`src/rtl/shftreg_pkg.sv`:
```
// ---------------------------------------------------------------------------
// shftreg_pkg
// Shared types and helpers for the LSB-first serial receiver (shftreg_rx).
//   state_t       : receiver FSM states (IDLE, RECV)
//   DEFAULT_WIDTH : default data word width
//   frame_len()   : serial frame length in strobes for a given data width
// Optional feature macro: PARITY_CHECK_EN (adds one even-parity bit per frame).
// ---------------------------------------------------------------------------
package shftreg_pkg;

    typedef enum logic {
        IDLE = 1'b0,
        RECV = 1'b1
    } state_t;

    localparam int DEFAULT_WIDTH = 4;

    // Number of strobes per frame: data bits, plus the trailing parity bit
    // when parity checking is built in.
    function automatic int frame_len(input int width);
`ifdef PARITY_CHECK_EN
        return width + 1;
`else
        return width;
`endif
    endfunction

endpackage

```
`src/rtl/shftreg_bitcnt.sv`:
```
// ---------------------------------------------------------------------------
// shftreg_bitcnt
// Modulo-N bit counter with enable and terminal-count flag.
// Ports:
//   clk  in  clock, rising edge
//   rst  in  asynchronous active-high reset (count -> 0)
//   en   in  count enable; wraps to 0 after N-1
//   tc   out count currently equals N-1
// ---------------------------------------------------------------------------
module shftreg_bitcnt #(
    parameter int N  = 4,
    parameter int CW = (N > 1) ? $clog2(N) : 1
) (
    input  logic clk,
    input  logic rst,
    input  logic en,
    output logic tc
);

    logic [CW-1:0] cnt;

    assign tc = (cnt == CW'(N - 1));

    always_ff @(posedge clk or posedge rst) begin
        if (rst) begin
            cnt <= '0;
        end else if (en) begin
            cnt <= tc ? '0 : cnt + CW'(1);
        end
    end

endmodule

```
`src/rtl/shftreg_rx.sv`:
```
// ---------------------------------------------------------------------------
// shftreg_rx
// Serial-in/parallel-out receiver. One bit is sampled on each rising CLK
// with SHFT=1, LSB first; every completed WIDTH-bit word is loaded into an
// output register with a Valid/RD handshake and an overrun flag.
// Ports:
//   CLK     in   system clock, rising edge
//   Clear   in   asynchronous active-high reset
//   SHFT    in   bit strobe
//   InS     in   serial data, LSB first
//   RD      in   consumer acknowledge (effective only while Valid=1)
//   Q       out  last completed word
//   Valid   out  Q holds an unread word
//   Ovr     out  a word completed while the previous one was unread
//   Busy    out  a frame is partly received
//   ParErr  out  parity error on current Q (0 unless PARITY_CHECK_EN)
// Optional feature macro: PARITY_CHECK_EN -- each frame carries a trailing
// even-parity bit over the data bits, checked at completion.
// ---------------------------------------------------------------------------
module shftreg_rx
    import shftreg_pkg::*;
#(
    parameter int WIDTH = DEFAULT_WIDTH
) (
    input  logic             CLK,
    input  logic             Clear,
    input  logic             SHFT,
    input  logic             InS,
    input  logic             RD,
    output logic [WIDTH-1:0] Q,
    output logic             Valid,
    output logic             Ovr,
    output logic             Busy,
    output logic             ParErr
);

    localparam int FRAME_LEN = frame_len(WIDTH);

    state_t           state;
    state_t           state_nxt;
    logic             last_bit;
    logic             done;
    logic [WIDTH-1:0] sr;
    logic [WIDTH-1:0] sr_nxt;

    // ---- bit counter: terminal count marks the final strobe of a frame ----
    shftreg_bitcnt #(
        .N (FRAME_LEN)
    ) u_bitcnt (
        .clk (CLK),
        .rst (Clear),
        .en  (SHFT),
        .tc  (last_bit)
    );

    assign done   = SHFT & last_bit;
    assign sr_nxt = {InS, sr[WIDTH-1:1]};

    // ---- FSM: state register ----
    always_ff @(posedge CLK or posedge Clear) begin
        if (Clear) begin
            state <= IDLE;
        end else begin
            state <= state_nxt;
        end
    end

    // ---- FSM: next state ----
    always_comb begin
        state_nxt = state;
        case (state)
            IDLE: if (SHFT) state_nxt = last_bit ? IDLE : RECV;
            RECV: if (done) state_nxt = IDLE;
            default: state_nxt = IDLE;
        endcase
    end

    // ---- FSM: outputs ----
    always_comb begin
        Busy = 1'b0;
        if (state == RECV) begin
            Busy = 1'b1;
        end
    end

    // ---- shift path and output buffer ----
`ifdef PARITY_CHECK_EN
    logic par_err;

    // The parity strobe is checked, not shifted, so sr keeps the data word.
    always_ff @(posedge CLK or posedge Clear) begin
        if (Clear) begin
            sr <= '0;
        end else if (SHFT && !last_bit) begin
            sr <= sr_nxt;
        end
    end

    always_ff @(posedge CLK or posedge Clear) begin
        if (Clear) begin
            Q       <= '0;
            par_err <= 1'b0;
        end else if (done) begin
            Q       <= sr;
            // Even parity: data bits XOR parity bit must be 0.
            par_err <= (^sr) ^ InS;
        end
    end

    assign ParErr = par_err;
`else
    always_ff @(posedge CLK or posedge Clear) begin
        if (Clear) begin
            sr <= '0;
        end else if (SHFT) begin
            sr <= sr_nxt;
        end
    end

    always_ff @(posedge CLK or posedge Clear) begin
        if (Clear) begin
            Q <= '0;
        end else if (done) begin
            Q <= sr_nxt;
        end
    end

    assign ParErr = 1'b0;
`endif

    // ---- handshake: completion wins over RD; RD in the same edge only
    //      suppresses the overrun and clears the old flag ----
    always_ff @(posedge CLK or posedge Clear) begin
        if (Clear) begin
            Valid <= 1'b0;
            Ovr   <= 1'b0;
        end else if (done) begin
            Valid <= 1'b1;
            Ovr   <= Valid & ~RD;
        end else if (RD && Valid) begin
            Valid <= 1'b0;
            Ovr   <= 1'b0;
        end
    end

endmodule

```
`config.mk`:
```
export PLATFORM = asap7
export DESIGN_NAME = shftreg_rx
export DESIGN_NICKNAME = d
export VERILOG_FILES = /design/src/rtl/shftreg_pkg.sv /design/src/rtl/shftreg_bitcnt.sv /design/src/rtl/shftreg_rx.sv
export SDC_FILE = /design/constraint.sdc
export NUM_CORES = 1
export LEC_CHECK = 0
export CAP_MARGIN = 30
export CORE_AREA = 1 1 5.1 5.3
export CORNER = BC
export CTS_CLUSTER_DIAMETER = 5
export DETAILED_ROUTE_END_ITERATION = 8
export DIE_AREA = 0 0 6.1 6.3
export DONT_BUFFER_PORTS = 1
export PLACE_DENSITY = 0.66
export SYNTH_ARGS = -nofsm -noshare
export SYNTH_HDL_FRONTEND = slang
export SYNTH_SLANG_ARGS = --single-unit
```
`constraint.sdc`:
```
# times in ps, capacitances in fF
create_clock -name CLK -period 120 [get_ports CLK]
set_input_delay 6 -clock CLK [delete_from_list [all_inputs] [get_ports CLK]]
set_output_delay 6 -clock CLK [all_outputs]
set_load 2 [all_outputs]
```
== Word-level counts from Yosys, hierarchy flattened ==
Index checks and enable logic that the tools add are counted.
Storage, ports and cells
  output and inout bits: 8
  bits of input ports: 5
  word-level logic and storage cells: 23
  flip-flop bits (word level): 13
Cells by class
  reduce and logical (&&, ||, !) cells: 2
  $add $sub $neg: 1
  multiplexer cells: 9
  bitwise gates (word level): 4
  eq/ne operators: 1
Operators with widths (count)
  1-bit 2-to-1 mux: 7
  2-bit by 1-bit adder with 2-bit output (second input constant): 1
  1-bit bitwise AND: 2
  2-bit == test (second input constant): 1
  2-bit 2-to-1 mux: 1
  1-bit inverter: 2
  1-bit one-hot mux with 2 select lines: 1
  2-bit nonzero test: 1
  1-bit logical AND: 1

== Logic depth before layout (Yosys ltp) ==
Gate-level depths: netlist of run 1.
  word-level depth: 4
  gate-level depth with buffers: 4
  mapped depth without buffers: 3

== Cells and area by module ==
A second synthesis of run 1 with hierarchy kept.
Unflattened totals
  cells, all modules: 56
  area total of the unflattened synthesis: 8.223 µm²
Modules (own cells, without submodules)
  shftreg_rx: seq. area each 3.791 µm², times used 1, cells an instance 47, area an instance 6.751 µm²
  shftreg_bitcnt: seq. area each 0.758 µm², times used 1, cells an instance 9, area an instance 1.473 µm²

== Worst setup path after synthesis of run 1 ==
Ideal clock, no wire load.
  kind: register to register
  start point: register u_bitcnt.cnt[0]
  end point: register Ovr
  period minus slack after synthesis: 109.3 ps
  data arrival time: 94.0 ps
  data required time: 104.7 ps
  path buffers: 1
  cell stages (with the launch flop): 4
  setup slack: 10.7 ps
  setup time: 15.3 ps
  path through: DFFASRHQNx1 -> OR3x1 -> BUFx6f -> AOI211x1
On the way
  longest elaborated chain between the ends: 3
  elaborated cells on any way between the ends: 4
  classes of those cells: eq/ne: 1; mux: 1; bitwise: 1; reduce/logical: 1
RTL lines
  start: declaration: line shftreg_bitcnt.sv:20  | logic [CW-1:0] cnt;
  start signal: assignment: line shftreg_bitcnt.sv:28  | cnt <= tc ? '0 : cnt + CW'(1);
  2-bit == test (*): line shftreg_bitcnt.sv:22  | assign tc = (cnt == CW'(N - 1));
  1-bit bitwise AND (*): line shftreg_rx.sv:56  | assign done = SHFT & last_bit;
  1-bit 2-to-1 mux / 2-bit nonzero test (equally long branches)
  end signal: assignment: line shftreg_rx.sv:139  | Ovr <= Valid & ~RD;
  end: declaration: line shftreg_rx.sv:32  | output logic Ovr,
Every way passes the cells marked *; elsewhere a longest branch is shown, timed or not.
A chain may end at the register's enable or synchronous reset.

== Worst setup path in the final report of run 1 ==
  start point: register Valid
  end point: output port Valid
RTL lines
  start: declaration: line shftreg_rx.sv:31  | output logic Valid,
  start signal: assignment: line shftreg_rx.sv:135  | Valid <= 1'b0;
  start signal: assignment: line shftreg_rx.sv:138  | Valid <= 1'b1;
  start signal: assignment: line shftreg_rx.sv:141  | Valid <= 1'b0;
No word-level cell between the ends.

==> results of run 1 <==
synth_stat cells (all sizes together):
cell / n
INV: 13
DFFASRHQN: 12
AND4: 5
AOI21: 4
OA21: 4
BUF: 3
NAND2: 3
AND2: 2
AO21: 1
AOI211: 1
OAI21: 1
OR3: 1
TIEHI: 1
TIELO: 1
XNOR2: 1
layout make-up:
class                   instances  area share
tie cells                      13      0.0553
flip-flops and latches         12       0.443
well taps                      30      0.0851
repair buffers                 11      0.0809
clock buffers                   4      0.0383
inverters                      13      0.0582
multi-input cells              23       0.240
power breakdown:
part | total (mW) | internal (mW) | switching, mW
sequential | 0.279 | 0.235 | 0.0444
clock | 0.122 | 0.0708 | 0.0507
combinational | 0.205 | 0.0913 | 0.114
worst max-delay path, stage by stage, from the launching register on:
cell	delay, ps
DFFASRHQNx1	51
INVx1	13
BUFx3	15
what timing repair did:
item | CTS | global route
gates resized for setup | 1 | 0
endpoints found under the setup margin | 1 | 0
endpoints found under the hold margin | 24 | 0
setup buffers | 0 | 0
hold buffers | 9 | 0
sequential cells by signal, indices dropped and copies added, names as in the netlist:
signal        count
Valid             1
state             1
Q                 4
Ovr               1
u_bitcnt.cnt      2
sr                3
worst max-delay path by stage:
stage | start | to | cells after the start
final | Valid | Valid | 2
after global routing | Valid | Valid | 2
after CTS | Valid | Valid | 2
after detailed placement | u_bitcnt.cnt[0] | u_bitcnt.cnt[1] | 2
after global placement | u_bitcnt.cnt[0] | u_bitcnt.cnt[1] | 2
after floorplan | u_bitcnt.cnt[0] | Ovr | 3
metal layers:
metal  GRT usage  routed length, um
M2        0.0889                 45
M3        0.0903                 64
M4        0.0218                 12
M5        0.0218                  4
M6             0                  0
M7             0                  0
kinds of logic (layout without fill, tap and decap cells):
logic type | after synthesis | after routing
xor gates and xnor gates | 1 | 1
and+or+nand+nor | 11 | 11
DFF | 12 | 12
other | 2 | 13
buffers and inverters | 16 | 28
AOI/OAI and AO/OA | 11 | 11
==> flow_summary.toml, run 1 <==
[grt]
grt_pass1_wl_um = 218
overflow = 0
grt_pass1_vias = 511
track_usage = 0.0454
grt_max_degree = 13

[yosys]
ys_seq_area_frac = 0.570
avgSynthCellArea_um2 = 0.150
synthCells = 53
synthAdderAreaFrac = 0
synth_area_um2 = 7.98
synth_comb_area_leader = "compound AO/OA/AOI/OAI gates"
yosys.area_share.simple = 0.130
synth.area.top_cells = "DFFASRHQNx1, INVx1, AND4x1, AOI21x1, OA21x2"
synth.distinct_cells = 17
ys_ff_latch = 12
yosys.area.top_type = "DFFASRHQNx1"
synth-xor-area-share = 0.0201
synth_top_area_share = 0.570
synth_compound_area_frac = 0.157
yosysWarnings = 1

[sta]
worst_slack_ps = 5.01
skew_ps = 1.42
fin_crit_ps = 115
slew-limit-headroom = 0.880
worstMarginPinSlew_ps = 38.3
rsz0062_at_grt = "false"
hold_violations = 0
finalCritPeriodShare = 0.958
max_freq_ghz = 8.70
final_max_slew_viol_count = 0
setup_violations = 0
fin_setup_tns_ps = 0
timing.hold.ws_ps = 1.87

[worst_hold_path]
hold_path.class = "input port to flop"
min-delay-start = "InS"
worstHoldPathCells = 3
min_to = "sr[3]"

[layout]
fin_area_um2 = 10.3
multi_input_comb_area_um2 = 2.46
finalNetCount = 82
seqCellArea_um2 = 4.55
n_fill_cell = 108
final_cell_mix = "DFFASRHQNx1, TIEHIx1, INVx1, BUFx2, AND4x1"
num_antenna_cells = 0
area_growth_pct = 28.9
stdcell_count = 106
utilization = 0.627
drive_above_1_share = 0.316

[setup_path]
critical_path_class = "flop to output port"
cp_data_arrival_time_ps = 109
reg2reg_from = "u_bitcnt.cnt[0]"
reg2reg_depth = 2
reg2reg_slack_ps = 7
path_max_fanout = 3
r2r-end = "Q[1]"
cp.required_ps = 114
cp-start-kind = "flop"
cp-end-kind = "output port"

[status]
status = "completed"

[clock_tree]
cts_tree = "built"
clockBufferDepth = 2
numClockSinks = 12
clk_latency_ps = 30
numCtsBuffers = 3
cts_htree_levels = 1
clk_pin_slew_worst_paths_ps = 17
root_buffer = "BUFx2"

[drt]
route.detailed.drc = 0
first_pass_iters = 2
drtIter0Drc = 7
routed_wl_um = 126
ant_nets = 0
vias = 502
wl_per_cell_um = 1.19
vias_per_cell = 4.74

[run]
cap_violations = 0

[floorplan]
fp-row-count = 15
ioPinCount = 13
die_w_um = 6.10
fp.dieH_um = 6.30
core-area_um2 = 16.4
initial_core_util = 0.486
dieArea_um2 = 38.4

[power_and_ir_drop]
power_mw = 0.606
peakVddDrop_uv = 15300
p_per_area_nw_per_um2 = 58900
leakage_nw = 4.33

[placement]
place_congestion = 0.469
dpl-instance-area_um2 = 9.21
preCtsSetupSlack_ps = 1.15
hpwlAfterDp_um = 88.2
numPortBuffers = 0
placed_cells = 93
Note: power is estimated with default switching activity, not from simulation.
==> run 2, diff against run 1 <==
Settings changed: CORE_AREA 1 1 5.1 5.3 to 1.2 1.2 5.3 5.5, DIE_AREA 0 0 6.1 6.3 to 0 0 6.5 6.7.
==> flow_summary.toml, run 2 (same netlist as run 1, synthesis figures left out) <==
[status]
status = "completed"

[grt]
grt_pass1_vias = 492
grt_pass1_wl_um = 227
overflow = 0
track_usage = 0.0421
grt_max_degree = 13

[placement]
hpwlAfterDp_um = 91
place_congestion = 0.453
numPortBuffers = 0

[clock_tree]
clockBufferDepth = 2
numClockSinks = 12
clk_latency_ps = 29
cts_setup_buffers = 0
clk_pin_slew_worst_paths_ps = 15
cts_tree = "built"
numCtsBuffers = 3
root_buffer = "BUFx2"
cts_htree_levels = 1

[setup_path]
path_max_fanout = 3
critical_path_class = "flop to output port"
cp_data_arrival_time_ps = 108
reg2reg_from = "u_bitcnt.cnt[0]"
reg2reg_slack_ps = 7
cp.required_ps = 114
reg2reg_depth = 2
cp-end-kind = "output port"
cp-start-kind = "flop"
r2r-end = "Q[2]"

[floorplan]
initial_core_util = 0.486
core-area_um2 = 16.4
fp-row-count = 15
dieArea_um2 = 43.6
die_w_um = 6.50
ioPinCount = 13
fp.dieH_um = 6.70

[power_and_ir_drop]
combPwrFrac = 0.364
internal_power_mw = 0.360
clockPowerShare = 0.142
p_per_area_nw_per_um2 = 55800
peakVddDrop_uv = 14100
netSwitchingPower_mw = 0.204
leakage_nw = 4.18
seqPwrFrac = 0.495
switching_share = 0.362

[sta]
timing.hold.ws_ps = 2.93
max_freq_ghz = 8.76
rsz0062_at_grt = "false"
final_max_slew_viol_count = 0
slew-limit-headroom = 0.880
fin_crit_ps = 114
skew_ps = 1.38
worstMarginPinSlew_ps = 38.5
fin_setup_tns_ps = 0
finalCritPeriodShare = 0.952
hold_violations = 0
setup_violations = 0

[layout]
drive_above_1_share = 0.307
finalNetCount = 82
final_cell_mix = "DFFASRHQNx1, TIEHIx1, INVx1, BUFx2, AND4x1"
num_antenna_cells = 0
reg_top3 = "Q: 4 flops, sr: 3 flops, u_bitcnt.cnt: 2 flops"
top_register = "Q"
largest_register_ffs = 4
seqCellArea_um2 = 4.55
area_growth_pct = 26.7
multi_input_comb_area_um2 = 2.46
n_fill_cell = 92

[drt]
wl_per_cell_um = 1.19
ant_nets = 0
drtIter0Drc = 7
routed_wl_um = 125
vias = 515
vias_per_cell = 4.90
route.detailed.drc = 0
first_pass_iters = 2

[worst_hold_path]
hold_path.class = "input port to flop"
worstHoldPathCells = 3
min_to = "sr[3]"
min-delay-start = "InS"

[run]
cap_violations = 0
==> run 2: cell count changes in the layout (fill, tap and decap cells not counted), sizes merged <==
cell / before / now
BUF: 15 / 14
==> run 2: area by class of cell <==
cell class / instances / share of cell area
inverters: 13 / 0.0592
clock buffers: 3 / 0.0216
tie cells: 13 / 0.0563
well taps: 30 / 0.0866
repair buffers: 11 / 0.0823
multi-input cells: 23 / 0.244
flip-flops and latches: 12 / 0.450
==> run 2: worst max-delay path: stages (launching register included) <==
cell	delay [ps]
DFFASRHQNx1	50
INVx1	13
BUFx3	15
==> run 2: worst max path at each step <==
stage / start / end / slack, ps
2_1_floorplan: u_bitcnt.cnt[0] / Ovr / 11
3_5_place_dp: u_bitcnt.cnt[0] / u_bitcnt.cnt[1] / 1
3_3_place_gp: u_bitcnt.cnt[0] / u_bitcnt.cnt[1] / 3
4_1_cts: Valid / Valid / 6
6_report: Valid / Valid / 6
5_1_grt: Valid / Valid / 0.6
==> run 2: power groups by stage <==
stage,Sequential [mW],Combinational (mW),Clock (mW)
6_report,0.279,0.205,0.0800
5_1_grt,0.285,0.219,0.0846
4_1_cts,0.280,0.208,0.0809
3_5_place_dp,0.284,0.197,0
3_3_place_gp,0.283,0.195,0
2_1_floorplan,0.278,0.177,0
==> run 2: per-stage QoR <==
step / instances / power [mW] / utilization / cell area (um^2) / worst slack [ps]
3_3_place_gp: 93 / 0.479 / 0.562 / 9.21 / 3.18
3_5_place_dp: 93 / 0.481 / 0.562 / 9.21 / 1.36
6_report: 105 / 0.564 / 0.616 / 10.1 / 5.81
4_1_cts: 105 / 0.569 / 0.616 / 10.1 / 5.82
2_1_floorplan: 64 / 0.455 / - / 8.46 / 10.7
5_1_grt: 105 / 0.589 / 0.616 / 10.1 / 0.604
==> run 2: metal layers <==
layer	wire length, um	share of wire	vias up	GRT usage
M2	46	0.37	282	0.0858
M1	-	-	195	-
M5	8	0.064	0	0.0226
M4	12	0.096	10	0.0204
M6	0	0	0	0
M3	58	0.46	28	0.0793
M7	0	0	-	0
==> run 2: what timing repair did <==
| item | in CTS | in global routing |
|---|---|---|
| endpoints found under the hold margin | 24 | 0 |
| hold buffers | 9 | 0 |
| setup endpoints to repair | 2 | 0 |
| resized for setup | 1 | 0 |
==> run 3, diff against run 2 <==
Settings changed: ABC_CLOCK_PERIOD_IN_PS from default to 120, SETUP_SLACK_MARGIN from default to 40.0.
==> flow_summary.toml, run 3 (same netlist as run 1, synthesis figures left out) <==
[drt]
maxUsedRoutingLayer = "M5"
route.m4.wl_um = 11
vias = 550
ant_nets = 0
vias_per_cell = 4.91
wl_per_cell_um = 1.21
route.m3.wl_um = 62
route.detailed.drc = 0
first_pass_iters = 2
routed_wl_um = 135
drtIter0Drc = 1
wl_m2_um = 51

[setup_path]
r2r-end = "Q[1]"
reg2reg_depth = 2
path_max_fanout = 8
critical_path_class = "flop to flop"
cp-start-kind = "flop"
cp-end-kind = "flop"
cp.required_ps = 137
reg2reg_slack_ps = 7
reg2reg_from = "u_bitcnt.cnt[0]"
cp_data_arrival_time_ps = 130

[sta]
finalCritPeriodShare = 0.942
worstMarginPinSlew_ps = 38.2
fin_setup_tns_ps = 0
rsz0062_at_grt = "true"
timing.hold.ws_ps = 1.82
final_max_slew_viol_count = 0
hold_violations = 0
skew_ps = 1.95
setup_violations = 0
max_freq_ghz = 8.85
slew-limit-headroom = 0.881
fin_crit_ps = 113

[layout]
seqCellArea_um2 = 4.55
reg_top3 = "Q: 4 flops, sr: 3 flops, u_bitcnt.cnt: 2 flops"
finalNetCount = 88
area_growth_pct = 36.0
n_fill_cell = 95
largest_register_ffs = 4
top_register = "Q"
multi_input_comb_area_um2 = 2.46
num_antenna_cells = 0
drive_above_1_share = 0.402
final_cell_mix = "DFFASRHQNx1, TIEHIx1, BUFx2, INVx1, BUFx3"

[floorplan]
initial_core_util = 0.486
dieArea_um2 = 43.6
ioPinCount = 13
die_w_um = 6.50
fp.dieH_um = 6.70
core-area_um2 = 16.4
fp-row-count = 15

[clock_tree]
clk_pin_slew_worst_paths_ps = 17
clk_latency_ps = 30
cts_htree_levels = 1
numCtsBuffers = 3
root_buffer = "BUFx2"
clockBufferDepth = 2
cts_tree = "built"
numClockSinks = 12

[placement]
numPortBuffers = 0
hpwlAfterDp_um = 92.5
place_congestion = 0.456

[grt]
grt_pass1_wl_um = 236
grt_pass1_vias = 543
grt_max_degree = 13
track_usage = 0.0446
overflow = 0

[run]
cap_violations = 0

[worst_hold_path]
hold_path.class = "input port to flop"
min_to = "sr[2]"
worstHoldPathCells = 2
min-delay-start = "SHFT"

[power_and_ir_drop]
p_per_area_nw_per_um2 = 61300
leakage_nw = 4.83
peakVddDrop_uv = 13700

[status]
status = "completed"
-- run 3: cell count changes in the layout (fill, tap and decap cells not counted), sizes merged --
cell / before / now
BUF: 14 / 21
-- run 3: layer usage --
metal	up-vias	GRT usage
M7	-	0
M6	0	0
M5	0	0.0319
M4	10	0.0194
M3	26	0.0854
M2	306	0.0848
M1	208	-
-- run 3: worst max-delay path: stages (launching register included) --
cell and delay (ps):
DFFASRHQNx1 48, OR3x2 39, AOI21x1 12
-- run 3: worst max-delay path by stage --
stage / to / startpoint / slack (ps) / cells past startpoint
floorplan: Ovr / u_bitcnt.cnt[0] / 11 / 3
CTS: Q[2] / u_bitcnt.cnt[0] / 6 / 2
detailed placement: u_bitcnt.cnt[1] / u_bitcnt.cnt[0] / 0.1 / 2
global placement: u_bitcnt.cnt[1] / u_bitcnt.cnt[0] / 3 / 2
finish: Q[1] / u_bitcnt.cnt[0] / 7 / 2
global route: u_bitcnt.cnt[1] / u_bitcnt.cnt[0] / 2 / 3
-- run 3: final cells by class --
class | count | area share
Inverter | 13 | 0.0591
Tie cell | 13 | 0.0524
Multi-Input combinational cell | 23 | 0.227
Timing Repair Buffer | 17 | 0.125
Clock buffer | 4 | 0.0363
Tap cell | 30 | 0.0806
Sequential cell | 12 | 0.419
-- run 3: through the flow --
step | power (mW) | instances | cell area, um^2 | utilization | worst slack [ps]
after detailed placement | 0.482 | 93 | 9.21 | 0.562 | 0.0978
after global routing | 0.693 | 112 | 10.8 | 0.661 | 2.48
after CTS | 0.663 | 112 | 10.8 | 0.659 | 6.10
after global placement | 0.478 | 93 | 9.21 | 0.562 | 3.15
final | 0.665 | 112 | 10.8 | 0.661 | 6.95
after floorplan | 0.455 | 64 | 8.46 | - | 10.7
-- run 3: what timing repair did --
action | CTS | global route
setup buffers | 6 | 0
setup endpoints to repair | 19 | 19
hold buffers | 9 | 0
gates resized for setup | 1 | 3
gates cloned | 0 | 0
hold endpoints to repair | 24 | 0
-- run 3: power by group --
group	total [mW]	switching, mW	internal [mW]	leakage, nW
clock network	0.123	0.0520	0.0709	0.283
registers	0.274	0.0398	0.234	1.46
logic	0.268	0.134	0.134	3.08
total	0.665	0.226	0.439	4.83
